## src/rtl/sound_cue_scheduler.sv

```systemverilog
// Judgment-to-tone cue scheduler: arbitrates simultaneous lane hits, queues the winners,
// and issues one-cycle tone commands spaced MIN_GAP_CYCLES apart.
module sound_cue_scheduler #(
    parameter int NUM_LANES      = 4,
    parameter int FIFO_DEPTH     = 4,
    parameter int MIN_GAP_CYCLES = 3_000_000,
    parameter int GAP_W          = 22
) (
    input  logic                               i_Clk,
    input  logic                               i_Rst,
    input  logic [2*NUM_LANES-1:0]             i_Lane_Cmd,
    input  logic                               i_Mute,
    output logic [1:0]                         o_Sound_Cmd,
    output logic                               o_Busy,
    output logic [$clog2(FIFO_DEPTH+1)-1:0]    o_Fifo_Count,
    output logic [7:0]                         o_Drop_Cnt
);

    localparam int CNT_W = $clog2(FIFO_DEPTH + 1);
    localparam int PTR_W = $clog2(FIFO_DEPTH);
    localparam int SUM_W = 4;
    localparam logic [GAP_W-1:0] GAP_LOAD = GAP_W'(MIN_GAP_CYCLES - 1);
    localparam logic [CNT_W-1:0] CNT_FULL = CNT_W'(FIFO_DEPTH);

    typedef enum logic [0:0] {
        ST_IDLE = 1'b0,
        ST_GAP  = 1'b1
    } state_t;

    state_t             state_r, state_nxt_s;
    logic [GAP_W-1:0]   gap_r, gap_nxt_s;
    logic [1:0]         mem_r [FIFO_DEPTH];
    logic [PTR_W-1:0]   wr_ptr_r, rd_ptr_r;
    logic [CNT_W-1:0]   count_r, count_nxt_s;
    logic [1:0]         sound_r, sound_nxt_s;
    logic               busy_r, busy_nxt_s;
    logic [7:0]         drop_r, drop_nxt_s;

    logic [1:0]         win_code_s;
    logic               win_valid_s;
    logic [SUM_W-1:0]   nz_cnt_s;
    logic               full_s, pop_s, push_s, ovf_drop_s;
    logic [SUM_W-1:0]   drop_sum_s;
    logic [8:0]         drop_tot_s;

    // Arbitration: smallest nonzero code wins (PERFECT < GOOD < MISS); count active lanes.
    always_comb begin
        win_code_s = 2'd0;
        nz_cnt_s   = {SUM_W{1'b0}};
        for (int k = 0; k < NUM_LANES; k++) begin
            if (i_Lane_Cmd[2*k +: 2] != 2'd0) begin
                nz_cnt_s = nz_cnt_s + SUM_W'(1);
                if ((win_code_s == 2'd0) || (i_Lane_Cmd[2*k +: 2] < win_code_s)) begin
                    win_code_s = i_Lane_Cmd[2*k +: 2];
                end else begin
                    win_code_s = win_code_s;
                end
            end else begin
                nz_cnt_s = nz_cnt_s;
            end
        end
        win_valid_s = (win_code_s != 2'd0);
    end

    // Issue FSM: pop the head from IDLE when unmuted, then hold off for the gap.
    always_comb begin
        state_nxt_s = state_r;
        gap_nxt_s   = gap_r;
        pop_s       = 1'b0;
        sound_nxt_s = 2'd0;
        case (state_r)
            ST_IDLE: begin
                if ((count_r != {CNT_W{1'b0}}) && !i_Mute) begin
                    pop_s       = 1'b1;
                    sound_nxt_s = mem_r[rd_ptr_r];
                    gap_nxt_s   = GAP_LOAD;
                    state_nxt_s = ST_GAP;
                end else begin
                    gap_nxt_s   = {GAP_W{1'b0}};
                end
            end
            ST_GAP: begin
                if (gap_r <= GAP_W'(1)) begin
                    gap_nxt_s   = {GAP_W{1'b0}};
                    state_nxt_s = ST_IDLE;
                end else begin
                    gap_nxt_s   = gap_r - GAP_W'(1);
                end
            end
            default: begin
                gap_nxt_s   = {GAP_W{1'b0}};
                state_nxt_s = ST_IDLE;
            end
        endcase
    end

    // Queue bookkeeping and drop accounting; mute discards everything silently.
    always_comb begin
        full_s     = (count_r == CNT_FULL);
        push_s     = win_valid_s && !i_Mute && (!full_s || pop_s);
        ovf_drop_s = win_valid_s && !i_Mute && full_s && !pop_s;
        if (i_Mute) begin
            count_nxt_s = {CNT_W{1'b0}};
            drop_sum_s  = {SUM_W{1'b0}};
        end else begin
            case ({push_s, pop_s})
                2'b10:   count_nxt_s = count_r + CNT_W'(1);
                2'b01:   count_nxt_s = count_r - CNT_W'(1);
                default: count_nxt_s = count_r;
            endcase
            drop_sum_s = nz_cnt_s - SUM_W'(win_valid_s) + SUM_W'(ovf_drop_s);
        end
        drop_tot_s = {1'b0, drop_r} + {{(9-SUM_W){1'b0}}, drop_sum_s};
        if (drop_tot_s > 9'd255) begin
            drop_nxt_s = 8'd255;
        end else begin
            drop_nxt_s = drop_tot_s[7:0];
        end
        busy_nxt_s = (state_nxt_s == ST_GAP) || (count_nxt_s != {CNT_W{1'b0}});
    end

    // State, queue storage and status registers.
    always_ff @(posedge i_Clk) begin
        if (i_Rst) begin
            state_r  <= ST_IDLE;
            gap_r    <= {GAP_W{1'b0}};
            wr_ptr_r <= {PTR_W{1'b0}};
            rd_ptr_r <= {PTR_W{1'b0}};
            count_r  <= {CNT_W{1'b0}};
            sound_r  <= 2'd0;
            busy_r   <= 1'b0;
            drop_r   <= 8'd0;
            for (int i = 0; i < FIFO_DEPTH; i++) begin
                mem_r[i] <= 2'd0;
            end
        end else begin
            state_r <= state_nxt_s;
            gap_r   <= gap_nxt_s;
            count_r <= count_nxt_s;
            sound_r <= sound_nxt_s;
            busy_r  <= busy_nxt_s;
            drop_r  <= drop_nxt_s;
            if (i_Mute) begin
                wr_ptr_r <= {PTR_W{1'b0}};
                rd_ptr_r <= {PTR_W{1'b0}};
            end else begin
                if (push_s) begin
                    mem_r[wr_ptr_r] <= win_code_s;
                    wr_ptr_r        <= wr_ptr_r + PTR_W'(1);
                end
                if (pop_s) begin
                    rd_ptr_r <= rd_ptr_r + PTR_W'(1);
                end
            end
        end
    end

    assign o_Sound_Cmd  = sound_r;
    assign o_Busy       = busy_r;
    assign o_Fifo_Count = count_r;
    assign o_Drop_Cnt   = drop_r;

endmodule

```

## config.mk

```make
export PLATFORM = ihp-sg13g2
export DESIGN_NAME = sound_cue_scheduler
export DESIGN_NICKNAME = d
export VERILOG_FILES = /design/src/rtl/sound_cue_scheduler.sv
export SDC_FILE = /design/constraint.sdc
export NUM_CORES = 1
export LEC_CHECK = 0
export BUFFER_PORTS_ARGS = -buffer_cell sg13g2_buf_4
export CAP_MARGIN = 40
export CORE_AREA = 24 24 118 121
export CTS_BUF_LIST = sg13g2_buf_4 sg13g2_buf_8
export DETAILED_ROUTE_END_ITERATION = 10
export DIE_AREA = 0 0 142 145
export PLACE_DENSITY_LB_ADDON = 0.25
export SLEW_MARGIN = 20
export SYNTH_ARGS = -nofsm -noshare
export SYNTH_HDL_FRONTEND = slang
export SYNTH_SLANG_ARGS = --single-unit
export TNS_END_PERCENT = 30
```

## constraint.sdc

```tcl
create_clock -name i_Clk -period 1.9 [get_ports i_Clk]
set_clock_uncertainty 0.2 [all_clocks]
set_input_delay 0.095 -clock i_Clk [delete_from_list [all_inputs] [get_ports i_Clk]]
set_output_delay 0.095 -clock i_Clk [all_outputs]
set_load 0.03 [all_outputs]
```

## ihp-sg13g2_excerpts/config.mk

```make
# From ihp-sg13g2/config.mk (excerpt)
# A value set with ?= is a default, which the design's own settings replace.
export DONT_USE_CELLS += \
sg13g2_lgcp_1 \
sg13g2_sighold \
sg13g2_slgcp_1 \
sg13g2_dfrbp_2
export MIN_ROUTING_LAYER    ?= Metal2
export MAX_ROUTING_LAYER    ?= Metal5
```

## ihp-sg13g2_excerpts/tech.lef

```lef
# From ihp-sg13g2/lef/sg13g2_tech.lef (excerpt)
LAYER Metal2
  TYPE ROUTING ;
  DIRECTION VERTICAL ;
  PITCH 0.48 ;
  WIDTH 0.20 ;
END Metal2
LAYER Metal3
  TYPE ROUTING ;
  DIRECTION HORIZONTAL ;
  PITCH 0.42 ;
  WIDTH 0.20 ;
END Metal3
LAYER Metal4
  TYPE ROUTING ;
  DIRECTION VERTICAL ;
  PITCH 0.48 ;
  WIDTH 0.20 ;
END Metal4
LAYER Metal5
  TYPE ROUTING ;
  DIRECTION HORIZONTAL ;
  PITCH 0.42 ;
  WIDTH 0.20 ;
END Metal5
# From ihp-sg13g2/lef/sg13g2_stdcell.lef (excerpt)
SITE CoreSite
  CLASS CORE ;
  SIZE 0.48 BY 3.78 ;
END CoreSite
```

## ihp-sg13g2_excerpts/setRC.tcl

```tcl
# From ihp-sg13g2/setRC.tcl (excerpt)
# Resistance in kohm and capacitance in pF, per um of wire. Final timing uses extracted values instead.
set_layer_rc -layer Metal2 -resistance 2.53519E-03 -capacitance 1.69121E-04
set_layer_rc -layer Metal3 -resistance 1.54329E-03 -capacitance 1.82832E-04
set_layer_rc -layer Metal4 -resistance 6.31424E-04 -capacitance 1.66454E-04
set_layer_rc -layer Metal5 -resistance 6.84051E-04 -capacitance 8.57431E-05
set_wire_rc -signal -resistance 2.07259E-03 -capacitance 1.73072E-04
set_wire_rc -clock -resistance 2.48603E-03 -capacitance 1.44812E-04
```

## ihp-sg13g2_excerpts/cells.lib

```liberty
/* Parts of the Liberty data used for synthesis and timing (excerpt, values as in the source). It
   holds, for a selection of cell families, the type with the most total area after synthesis of the
   first run. It also covers part of the worst setup path after layout of the first run. Some of
   that path's arcs have their delay table, with only the index points near the path's slews and
   loads. Of an arc's conditions, only those that set its delay on the path are kept. Further tables
   are examples, with their first few index points only. Other cells, attributes and tables are
   omitted. */
/* ihp-sg13g2/lib/sg13g2_stdcell_typ_1p20V_25C.lib */
library (sg13g2_stdcell_typ_1p20V_25C) {
  delay_model : table_lookup;
  capacitive_load_unit (1,pf);
  leakage_power_unit : "1pW";
  time_unit : "1ns";
  voltage_unit : "1V";
  nom_temperature : 25;
  nom_voltage : 1.2;
  operating_conditions (sg13g2_stdcell_typ_1p20V_25C) {
    process : 1;
    temperature : 25;
    voltage : 1.2;
  }
  lu_table_template (TIMING_DELAY_7x7ds1) {
    variable_1 : input_net_transition;
    variable_2 : total_output_net_capacitance;
  }
  power_lut_template (passive_POWER_7x1ds1) {
    variable_1 : input_transition_time;
  }
  cell (sg13g2_a21oi_1) {
    area : 9.072;
    cell_leakage_power : 114.477;
    pin (Y) {
      direction : "output";
      function : "!((A1*A2)+B1)";
      max_capacitance : 0.3;
      timing () {
        related_pin : "B1";
        timing_sense : negative_unate;
        timing_type : combinational;
        when : "(A1 * !A2)";
        cell_fall (TIMING_DELAY_7x7ds1) {
          index_1 ("0.0966, 0.174, 0.3294");
          index_2 ("0.001, 0.0234");
          values ( \
            "0.0440485, 0.120523", \
            "0.0556424, 0.155019", \
            "0.0705636, 0.206756" \
          );
        }
      }
    }
    pin (A1) {
      direction : "input";
      capacitance : 0.00301392;
      rise_capacitance : 0.00298592;
      fall_capacitance : 0.00304192;
    }
    pin (A2) {
      direction : "input";
      capacitance : 0.00304949;
      rise_capacitance : 0.00309582;
      fall_capacitance : 0.00300316;
    }
    pin (B1) {
      direction : "input";
      capacitance : 0.00287829;
      rise_capacitance : 0.0029488;
      fall_capacitance : 0.00280779;
    }
  }
  cell (sg13g2_dfrbpq_1) {
    area : 48.9888;
    cell_leakage_power : 510.516;
    pin (Q) {
      direction : "output";
      function : "IQ";
      max_capacitance : 0.3;
      timing () {
        related_pin : "CLK";
        timing_sense : non_unate;
        timing_type : rising_edge;
        cell_fall (TIMING_DELAY_7x7ds1) {
          index_1 ("0.0186, 0.0966, 0.174");
          index_2 ("0.001, 0.0234, 0.039");
          values ( \
            "0.154285, 0.209118, 0.243731", \
            "0.191894, 0.246853, 0.281603", \
            "0.217177, 0.272107, 0.306819" \
          );
        }
      }
    }
    pin (CLK) {
      direction : "input";
      capacitance : 0.00276968;
      rise_capacitance : 0.00296935;
      fall_capacitance : 0.00253673;
      internal_power () {
        rise_power (passive_POWER_7x1ds1) {
          index_1 ("0.0186, 0.0966");
          values ( \
            "0.0110468, 0.0106605" \
          );
        }
      }
    }
    pin (D) {
      direction : "input";
      capacitance : 0.00141962;
      rise_capacitance : 0.00140953;
      fall_capacitance : 0.00142972;
    }
    pin (RESET_B) {
      direction : "input";
      capacitance : 0.00508666;
      rise_capacitance : 0.00509659;
      fall_capacitance : 0.00507838;
    }
    ff (IQ,IQN) {
      clear : "RESET_B'";
      clocked_on : "CLK";
      next_state : "D";
    }
  }
  cell (sg13g2_nand4_1) {
    area : 10.8864;
    pin (Y) {
      direction : "output";
      function : "!(A*B*C*D)";
      max_capacitance : 0.3;
      timing () {
        related_pin : "C";
        timing_sense : negative_unate;
        timing_type : combinational;
        cell_fall (TIMING_DELAY_7x7ds1) {
          index_1 ("0.174, 0.3294");
          index_2 ("0.001, 0.0234");
          values ( \
            "0.122763, 0.31317", \
            "0.149237, 0.359991" \
          );
        }
      }
    }
    pin (A) {
      direction : "input";
      capacitance : 0.00287103;
      rise_capacitance : 0.00290247;
      fall_capacitance : 0.00283958;
    }
    pin (B) {
      direction : "input";
      capacitance : 0.00301034;
      rise_capacitance : 0.00310698;
      fall_capacitance : 0.00291369;
    }
    pin (C) {
      direction : "input";
      capacitance : 0.00302907;
      rise_capacitance : 0.00313842;
      fall_capacitance : 0.00291972;
    }
    pin (D) {
      direction : "input";
      capacitance : 0.00299934;
      rise_capacitance : 0.00312127;
      fall_capacitance : 0.00287742;
    }
  }
  cell (sg13g2_nor2_1) {
    area : 7.2576;
    cell_leakage_power : 82.9235;
    pin (Y) {
      direction : "output";
      function : "!(A+B)";
      max_capacitance : 0.3;
    }
    pin (A) {
      direction : "input";
      capacitance : 0.00304068;
      rise_capacitance : 0.00301218;
      fall_capacitance : 0.00306918;
    }
    pin (B) {
      direction : "input";
      capacitance : 0.00291906;
      rise_capacitance : 0.00299277;
      fall_capacitance : 0.00284534;
    }
  }
  cell (sg13g2_nor4_1) {
    area : 10.8864;
    pin (Y) {
      direction : "output";
      function : "!(A+B+C+D)";
      max_capacitance : 0.3;
      timing () {
        related_pin : "A";
        timing_sense : negative_unate;
        timing_type : combinational;
        cell_rise (TIMING_DELAY_7x7ds1) {
          index_1 ("0.0186, 0.0966");
          index_2 ("0.001, 0.0234");
          values ( \
            "0.11587, 0.382602", \
            "0.141161, 0.408673" \
          );
        }
      }
    }
    pin (A) {
      direction : "input";
      capacitance : 0.00298675;
      rise_capacitance : 0.0029524;
      fall_capacitance : 0.00302109;
    }
    pin (B) {
      direction : "input";
      capacitance : 0.003003;
      rise_capacitance : 0.00299387;
      fall_capacitance : 0.00301212;
    }
    pin (C) {
      direction : "input";
      capacitance : 0.00297233;
      rise_capacitance : 0.00298617;
      fall_capacitance : 0.00295848;
    }
    pin (D) {
      direction : "input";
      capacitance : 0.00283259;
      rise_capacitance : 0.00292446;
      fall_capacitance : 0.00274073;
    }
  }
  cell (sg13g2_o21ai_1) {
    area : 9.072;
    cell_leakage_power : 126.64;
    pin (Y) {
      direction : "output";
      function : "!((A1+A2)*B1)";
      max_capacitance : 0.3;
      timing () {
        related_pin : "A1";
        timing_sense : negative_unate;
        timing_type : combinational;
        cell_rise (TIMING_DELAY_7x7ds1) {
          index_1 ("0.0186, 0.0966, 0.174, 0.3294");
          index_2 ("0.001, 0.0234, 0.039");
          values ( \
            "0.0668415, 0.223627, 0.330984", \
            "0.0953483, 0.256032, 0.363672", \
            "0.113884, 0.283765, 0.391799", \
            "0.14018, 0.334521, 0.447091" \
          );
        }
      }
    }
    pin (A1) {
      direction : "input";
      capacitance : 0.00337155;
      rise_capacitance : 0.00346418;
      fall_capacitance : 0.00327892;
    }
    pin (A2) {
      direction : "input";
      capacitance : 0.0033406;
      rise_capacitance : 0.00352754;
      fall_capacitance : 0.00315366;
    }
    pin (B1) {
      direction : "input";
      capacitance : 0.00320963;
      rise_capacitance : 0.00329962;
      fall_capacitance : 0.00311964;
    }
  }
}
```

# Cells and area after synthesis of the first run, for the excerpt's cell types
[synth_cells_by_type]
columns = ["cell", "n", "total_area_um2"]
rows = [
  ["dfrbpq_1", 49, 2400.5],
  ["nor2_1", 40, 290.3],
  ["o21ai_1", 32, 290.3],
  ["a21oi_1", 31, 281.2],
  ["nor4_1", 6, 65.3],
  ["nand4_1", 2, 21.8],
  ["types not in the excerpt (30)", 167, 1748.9],
  ["total", 327, 5098.3],
]

# Cell delays on the worst setup path of the routed design of the first run
# With extracted wires. A load is pins plus wire; the timer also models wire resistance, so a delay can differ from the table's value at that load.
[layout_launch]
path_kind = "reg-to-reg"
launch_clock_arrival_ns = 0.2324
[layout_arcs]
columns = ["cell", "pins", "edge_in_out", "wire_delay_in_ns", "in_slew_ns", "output_load_pF", "arc_delay_ns"]
rows = [
  ["dfrbpq_1", "CLK -> Q", "rise -> fall", 0.0000, 0.0475, 0.0127, 0.1969],
  ["nor4_1", "A -> Y", "fall -> rise", 0.0001, 0.0473, 0.0120, 0.2562],
  ["nand4_1", "C -> Y", "rise -> fall", 0.0001, 0.2598, 0.0041, 0.1656],
  ["nor4_1", "D -> Y", "fall -> rise", 0.0000, 0.1026, 0.0042, 0.1361],
  ["nor2b_1", "A -> Y", "rise -> fall", 0.0000, 0.1377, 0.0298, 0.1548],
  ["o21ai_1", "A1 -> Y", "fall -> rise", 0.0002, 0.1160, 0.0217, 0.2504],
  ["buf_2", "A -> X", "rise -> rise", 0.0002, 0.2428, 0.0418, 0.1993],
  ["a21oi_1", "B1 -> Y", "rise -> fall", 0.0006, 0.0975, 0.0028, 0.0504],
]
[layout_path_end]
t_arrival_ns = 1.6436
required_ns = 1.8091
path_slack_ns = 0.1655

==> impl_metrics.tcl, run 1 <==
set metrics [dict create \
    status "completed" \
    syn_area_mm2 0.00510 \
    dp_hpwl_um 6330 \
    clk_pin_slew_ps 50 \
    area_growth_pct 17.3 \
    switchingPower_mw 0.446 \
    core_mm2 0.00885 \
    arrival_ps 1640 \
    numPortBuffers 24 \
    powerDensity_mw_per_mm2 373 \
    drv_slew 0 \
    synth-xor-area-share 0.0541 \
    ys.flop_type "dfrbpq_1" \
    critPathRequiredTime_ps 1810 \
    cts_made_buffers 9 \
    synth_comb_area_leader "simple AND/OR/NAND/NOR gates" \
    drv_cap 0 \
    synth.mux.area_fraction 0.0256 \
    clk_latency_ps 230 \
    cts_root_buffer "buf_4" \
    yosysSeqAreaShare 0.471 \
    hold_viol 0 \
    ctsLongestPathBuffers 2 \
    synth-simple-area-share 0.266 \
    grt_pass1_wl_um 13600 \
    max_stage_delay_ps 260 \
    grt_usage 0.0570 \
    ys_warn_count 1 \
    rows 25 \
    dieArea_mm2 0.0206 \
    synth_area_leaders "dfrbpq_1 47%, nor2_1 5.7%, o21ai_1 5.7%" \
    nWellTaps 0 \
    firstDrtPassIters 6 \
    io_pins 25 \
    path_cells "nor4_1 > nand4_1 > nor4_1 > nor2b_1 > o21ai_1 > buf_2 > a21oi_1" \
    cpMaxStageDelayCell "nor4_1" \
    gp_congestion 0.509 \
    fin_hold_ws_ps 36.8 \
    cp-start-kind "register" \
    drv_fanout 0 \
    worst_pin_slew_ps 285 \
    ctsResizeCount 0 \
    synth_area_leader_cell "dfrbpq_1" \
    cts_tree "built" \
    drive_above_1_share 0.112 \
    p_int_mw 1.78 \
    crit_fanout 8 \
    die_y_um 145 \
    path_delay_family "simple AND/OR/NAND/NOR gates" \
    pre_cts_slack_ps 200 \
    min_period_ps 1730 \
    grt_start_max_net_pins 9 \
    final-setup-viol-count 0 \
    wl_per_cell_um 19.2 \
    grt_pass1_vias 2336 \
    postSynthCellCount 327 \
    hold_class "primary input to register" \
    cts_max_level 3 \
    synth-compound-area-share 0.140 \
    crit_top_cell "nor4_1" \
    rsz0062_at_grt "no" \
    p_comb_frac 0.154 \
    num_vias 2353 \
    utilization 0.676 \
    crit_buf_inv 1 \
    p_sw_frac 0.200 \
    routed_via_density 5.62 \
    start_util 0.576 \
    relSlewSlack 0.886 \
    final_cell_mix "49 x dfrbpq_1, 49 x tiehi, 40 x nor2_1, 33 x buf_4" \
    max_freq_mhz 577 \
    ys_seq_elements 49 \
    grt_overflow 0 \
    finalSetupTns_ps 0 \
    antenna_cells 0 \
    fin_ws_ps 166 \
    wirelength_um 8030 \
    ir_worst_vdd_v 0.00533 \
    path_class "register to register" \
    dieWidth_um 142 \
    cts_sinks 49 \
    p_leak_nw 206 \
    drtAntennaViolNets 0 \
    pwr-share-clk 0.186 \
    ys_types 36 \
    drtIter0Drc 103 \
    remaining_drc_errors 0 \
    worstSetupEndpointType "register" \
    antenna_found_initial 0 \
    synth_top_area_frac 0.471 \
    nNetsFinal 425 \
    power.share.sequential 0.660 \
    postSynthAreaPerCell_um2 15.6 \
    min_period_over_period 0.913 \
]
==> per-layer routing <==
layer | up-vias | routed length (µm) | GRT usage
Metal1 | 1293 | - | -
Metal5 | - | 0 | 0
Metal3 | 26 | 3400 | 0.0879
Metal2 | 1034 | 4540 | 0.146
Metal4 | 0 | 100 | 0
==> Yosys cell counts, types with 3 or more instances <==
cell      count
dfrbpq_1     49
nor2_1       40
nand2_1      32
o21ai_1      32
a21oi_1      31
inv_1        16
nand2b_1     12
xnor2_1      12
and2_1        9
nor3_1        9
buf_1         7
nand3_1       7
nor2b_1       7
xor2_1        7
a221oi_1      6
and3_1        6
nor4_1        6
nor2_2        5
a22oi_1       4
or2_1         4
mux2_1        3
==> worst register-to-register path, stage delays in order, from the launching register on <==
cell and delay [ps]:
dfrbpq_1 200, nor4_1 260, nand4_1 170, nor4_1 140, nor2b_1 150, o21ai_1 250, buf_2 200, a21oi_1 50
==> state kept, by name (all words and copies together), names as in the netlist <==
register	cells
gap_r	22
mem_r	8
o_Busy	1
o_Drop_Cnt	8
o_Fifo_Count	3
o_Sound_Cmd	2
rd_ptr_r	2
state_r	1
wr_ptr_r	2
==> metrics by stage <==
stage / instance area [µm²] / total power [mW] / instances
after detailed placement: 5780 / 1.83 / 401
after CTS: 5980 / 2.24 / 419
final: 5980 / 2.23 / 419
after floorplan: 5450 / 1.74 / 375
after global placement: 5780 / 1.82 / 401
after global routing: 5980 / 2.33 / 419
==> timing repair <==
item | in CTS | in global routing
setup endpoints to repair | 0 | 0
endpoints found under the hold margin | 14 | 0
hold buffers | 2 | 0
setup buffers | 0 | 0
==> cells by family after synthesis <==
group | count (synthesis)
flip-flops | 49
AO/OA/AOI/OAI | 74
AND/OR/NAND/NOR | 152
XOR/XNOR | 19
multiplexers | 5
other | 1
buffers and inverters | 27
==> layout make-up <==
cell class | count | area, µm²
fill | 447 | 2870
multi-input combinational | 250 | 2480
sequential | 49 | 2400
timing repair buffer | 38 | 470
tie | 49 | 356
clock buffer | 9 | 131
inverter | 17 | 105
clock inverter | 7 | 38.1
==> final timing paths <==
kind,startpoint,to,slack (ps),cells past startpoint
worst max-delay path,gap_r[18]$_SDFF_PP0_,gap_r[14]$_SDFF_PP0_,170,7
worst min-delay path,i_Lane_Cmd[7],mem_r[3][1]$_DFFE_PP_,40,4
worst max register to register,gap_r[18]$_SDFF_PP0_,gap_r[14]$_SDFF_PP0_,170,7
worst min register to register,mem_r[2][1]$_SDFFCE_PN0P_,mem_r[2][1]$_SDFFCE_PN0P_,80,2
==> power groups by stage <==
stage / registers [mW] / clock network (mW) / logic [mW]
final: 1.47 / 0.415 / 0.344
after detailed placement: 1.49 / 0 / 0.337
after global placement: 1.49 / 0 / 0.334
after global routing: 1.47 / 0.472 / 0.386
after CTS: 1.47 / 0.430 / 0.342
after floorplan: 1.49 / 0 / 0.247
(Power assumes the default switching activity.)
==> run 2: changes to the inputs <==
--- a/config.mk
+++ b/config.mk
@@ -7,10 +7,10 @@
 export LEC_CHECK = 0
 export BUFFER_PORTS_ARGS = -buffer_cell sg13g2_buf_4
 export CAP_MARGIN = 40
-export CORE_AREA = 24 24 118 121
+export CORE_AREA = 24 24 168 171
 export CTS_BUF_LIST = sg13g2_buf_4 sg13g2_buf_8
 export DETAILED_ROUTE_END_ITERATION = 10
-export DIE_AREA = 0 0 142 145
+export DIE_AREA = 0 0 192 195
 export PLACE_DENSITY_LB_ADDON = 0.25
 export SLEW_MARGIN = 20
 export SYNTH_ARGS = -nofsm -noshare
==> run 2 against run 1 <==
Effect of this change:
- die area up 82%
- utilization fell by 38 points
- largest cell class unchanged
- power is 10% higher
- largest power group unchanged
- register-to-register slack is essentially flat
==> impl_metrics.tcl, run 2 (same netlist as run 1, synthesis figures left out) <==
set metrics [dict create \
    dp_hpwl_um 6900 \
    wirelength_um 8830 \
    powerDensity_mw_per_mm2 405 \
    dr_wl_metal3_um 3980 \
    antenna_cells 0 \
    clk_pin_slew_ps 30 \
    regMostFlops "gap_r" \
    wl_metal4_um 49 \
    area_growth_pct 18.9 \
    ir_worst_vdd_v 0.00346 \
    cp-start-kind "register" \
    drv_slew 0 \
    drv_cap 0 \
    dieWidth_um 192 \
    num_vias 2302 \
    core_mm2 0.0207 \
    cts_made_buffers 9 \
    path_cells "nor2_2 > nand4_1 > nand2_2 > nor2_1 > o21ai_1 > o21ai_1 > a221oi_1" \
    crit_top_cell "o21ai_1" \
    grt_usage 0.0334 \
    rows 38 \
    worstSetupEndpointType "register" \
    hold_class "primary input to register" \
    relSlewSlack 0.880 \
    ctsLongestPathBuffers 2 \
    fillCellCount 1431 \
    cpMaxStageDelayCell "nand4_1" \
    cts_sinks 49 \
    numPortBuffers 24 \
    nWellTaps 0 \
    antenna_found_initial 0 \
    cts_root_buffer "buf_8" \
    p_total_mw 2.46 \
    firstDrtPassIters 4 \
    cts_tree "built" \
    grt_overflow 0 \
    grt_busiest_layer "Metal2" \
    drtIter0Drc 111 \
    remaining_drc_errors 0 \
    ctsResizeCount 0 \
    dieArea_mm2 0.0374 \
    p_leak_nw 929 \
    arrival_ps 1560 \
    nNetsFinal 427 \
    hold_viol 0 \
    max_freq_mhz 579 \
    clk_latency_ps 170 \
    finalSetupTns_ps 0 \
    use_metal4 0 \
    min_period_ps 1730 \
    grt_start_max_net_pins 9 \
    crit_fanout 8 \
    grt_pass1_vias 2416 \
    wl_per_cell_um 21.0 \
    io_pins 25 \
    critPathRequiredTime_ps 1740 \
    min_period_over_period 0.908 \
    start_util 0.246 \
    metal3_usage 0.0567 \
    rsz0062_at_grt "no" \
    path_class "register to register" \
    gp_congestion 0.500 \
    die_y_um 195 \
    final_cell_mix "49 x dfrbpq_1, 49 x tiehi, 40 x nor2_1, 32 x nand2_1, 32 x o21ai_1" \
    max_stage_delay_ps 280 \
    grt_pass1_wl_um 14500 \
    cts_max_level 3 \
    wl_metal2_um 4810 \
    routed_via_density 5.47 \
    worst_pin_slew_ps 300 \
    largest_reg_flops 22 \
    status "completed" \
    drive_above_1_share 0.109 \
    drtAntennaViolNets 0 \
    final-setup-viol-count 0 \
    grt_use_metal2 0.0790 \
    drv_fanout 0 \
]
## run 2: cell types whose count changed in the layout (fill, tap and decap cells not counted), sizes merged
cell,delta
buf,+3
dlygate4sd3,-1
## run 2: critical path: cells and delay by family (launching register included)
kind | cells | cell delay [ps]
simple gates | 4 | 520
flops | 1 | 240
compound gates | 3 | 630
## run 2: cell type report
class	instances	area, µm²	area share
inverter	17	105	0.0174
clock buffer	9	212	0.0350
multi-input combinational	250	2480	0.409
tie	49	356	0.0586
sequential	49	2400	0.396
clock inverter	7	38.1	0.00628
timing repair buffer	40	474	0.0781
## run 2: per-stage QoR
step / hold slack (ps) / instance area, µm² / utilization / std cells / setup slack [ps]
global placement: 74.0 / 5800 / 0.280 / 404 / 216
global route: 37.1 / 6060 / 0.293 / 421 / 17.5
detailed placement: 81.8 / 5800 / 0.280 / 404 / 166
floorplan: 34.2 / 5450 / - / 375 / 277
CTS: 21.4 / 6060 / 0.293 / 421 / 148
finish: 33.7 / 6060 / 0.293 / 421 / 174
## run 2: worst paths after layout
check | startpoint | end | slack [ps] | cells past startpoint
max | o_Fifo_Count[0]$_SDFF_PP0_ | o_Drop_Cnt[6]$_SDFF_PP0_ | 170 | 7
min | i_Mute | o_Drop_Cnt[4]$_SDFF_PP0_ | 30 | 4
max reg2reg | o_Fifo_Count[0]$_SDFF_PP0_ | o_Drop_Cnt[6]$_SDFF_PP0_ | 170 | 7
min reg2reg | mem_r[2][1]$_SDFFCE_PN0P_ | mem_r[2][1]$_SDFFCE_PN0P_ | 90 | 2
## run 2: timing repair
item	CTS	global route
setup buffers	0	0
hold endpoints to repair	8	0
hold buffers	1	0
## run 2: per-layer routing
| metal | vias to the layer above | share of wire |
|---|---|---|
| Metal1 | 1294 | - |
| Metal2 | 998 | 0.54 |
| Metal3 | 10 | 0.45 |
| Metal4 | 0 | 0.0055 |
| Metal5 | - | 0 |
## run 2: report_power, final
part | internal [mW] | switching (mW) | total (mW)
sequential | 1.45 | 0.0246 | 1.48
clock | 0.360 | 0.272 | 0.633
combinational | 0.152 | 0.196 | 0.349
==> run 3: changes to the inputs <==
==> constraint.sdc (replaced) <==
create_clock -name i_Clk -period 1.9 [get_ports i_Clk]
set_clock_uncertainty 0.2 [all_clocks]
set_input_delay 0.285 -clock i_Clk [delete_from_list [all_inputs] [get_ports i_Clk]]
set_output_delay 0.285 -clock i_Clk [all_outputs]
set_load 0.03 [all_outputs]
==> run 3 against run 2 <==
Effect of this change:
- largest cell class unchanged
- combinational power is essentially flat
- wire length grew 0.59%
- via count grew 2.1%
- critical path type unchanged
- sequential share of layout area grew 0.11 points
- final cell count shrank 0.24%
- critical path depth grew 1
- power is essentially flat
==> impl_metrics.tcl, run 3 (same netlist as run 1, synthesis figures left out) <==
set metrics [dict create \
    status "completed" \
    finalSetupTns_ps 0 \
    final-setup-viol-count 0 \
    max_freq_mhz 601 \
    powerDensity_mw_per_mm2 406 \
    grt_pass1_wl_um 14800 \
    final_cells 420 \
    pwr-share-clk 0.258 \
    cts_hold_buf 0 \
    cts_made_buffers 9 \
    drv_fanout 0 \
    ir_worst_vdd_v 0.00266 \
    nWellTaps 0 \
    start_util 0.246 \
    dieArea_mm2 0.0374 \
    worst_pin_slew_ps 278 \
    largest_reg_flops 22 \
    min_period_over_period 0.875 \
    clk_pin_slew_ps 30 \
    gp_congestion 0.496 \
    utilization 0.292 \
    nNetsFinal 426 \
    fin_hold_ws_ps 83.1 \
    drtAntennaViolNets 0 \
    numPortBuffers 24 \
    hold_viol 0 \
    post-cts-setup-buffers 0 \
    grt_usage 0.0341 \
    wl_per_cell_um 21.2 \
    drive_above_1_share 0.110 \
    fin_ws_ps 237 \
    routed_via_density 5.60 \
    path_class "register to register" \
    power.share.sequential 0.601 \
    wirelength_um 8880 \
    worstSetupEndpointType "register" \
    clk_latency_ps 180 \
    relSlewSlack 0.889 \
    critPathRequiredTime_ps 1730 \
    dieWidth_um 192 \
    area_growth_pct 18.6 \
    die_y_um 195 \
    rr_startpoint "o_Fifo_Count[0]$_SDFF_PP0_" \
    hold_class "register to register" \
    grt_overflow 0 \
    firstDrtPassIters 4 \
    ctsResizeCount 0 \
    p_int_mw 1.96 \
    io_pins 25 \
    dp.cells 404 \
    p_sw_frac 0.201 \
    grt_pass1_vias 2490 \
    crit_path_start "o_Fifo_Count[0]$_SDFF_PP0_" \
    cts_tree "built" \
    antenna_found_initial 0 \
    pre_cts_slack_ps 97.6 \
    final_cell_mix "49 x dfrbpq_1, 49 x tiehi, 40 x nor2_1, 32 x nand2_1, 32 x o21ai_1" \
    remaining_drc_errors 0 \
    rsz0062_at_grt "no" \
    num_vias 2351 \
    drv_slew 0 \
    ctsLongestPathBuffers 2 \
    drtIter0Drc 146 \
    p_leak_nw 931 \
    hold_start "mem_r[2][1]$_SDFFCE_PN0P_" \
    antenna_cells 0 \
    rows 38 \
    p_total_mw 2.46 \
    cts_max_level 3 \
    cp-start-kind "register" \
    min_period_ps 1660 \
    place_area_mm2 0.00580 \
    dp_hpwl_um 6850 \
    switchingPower_mw 0.494 \
    core_mm2 0.0207 \
    cts_root_buffer "buf_8" \
    drv_cap 0 \
    p_comb_frac 0.141 \
    cts_sinks 49 \
    regMostFlops "gap_r" \
    arrival_ps 1500 \
    crit_fanout 8 \
    grt_start_max_net_pins 9 \
    final_area_mm2 0.00605 \
]
run 3: cell count changes in the layout (fill, tap and decap cells not counted), sizes merged:
cell         previous run  this run
dlygate4sd3             1         0
run 3: area by class of cell:
| class | count | area (µm²) |
|---|---|---|
| clock inverter | 7 | 38.1 |
| tie | 49 | 356 |
| fill | 1431 | 14600 |
| timing repair buffer | 39 | 457 |
| clock buffer | 9 | 212 |
| multi-input combinational | 250 | 2480 |
| sequential | 49 | 2400 |
| inverter | 17 | 105 |
run 3: power by group through the flow:
stage | clock [mW] | combinational [mW] | sequential [mW]
4_1_cts | 0.661 | 0.348 | 1.48
2_1_floorplan | 0 | 0.247 | 1.49
5_1_grt | 0.700 | 0.392 | 1.48
3_3_place_gp | 0 | 0.346 | 1.49
6_report | 0.634 | 0.347 | 1.48
3_5_place_dp | 0 | 0.346 | 1.49
run 3: worst max-delay path, stage by stage (launching register included):
cell,delay [ps]
dfrbpq_1,250
nor2_2,90
nand4_1,270
a21oi_1,150
nand3_1,100
nand3b_1,90
buf_1,130
o21ai_1,90
a221oi_1,150
run 3: per-layer routing:
metal / wire length [µm] / track usage / up-vias
Metal1: - / - / 1298
Metal2: 4880 / 0.0810 / 1035
Metal3: 3960 / 0.0574 / 18
Metal4: 47 / 0 / 0
Metal5: 0 / 0 / -
run 3: worst paths after layout:
kind                                to  slack, ps  cells after the start
max           o_Drop_Cnt[2]$_SDFF_PP0_        240                      8
min          mem_r[2][1]$_SDFFCE_PN0P_         80                      2
max reg2reg   o_Drop_Cnt[2]$_SDFF_PP0_        240                      8
min reg2reg  mem_r[2][1]$_SDFFCE_PN0P_         80                      2
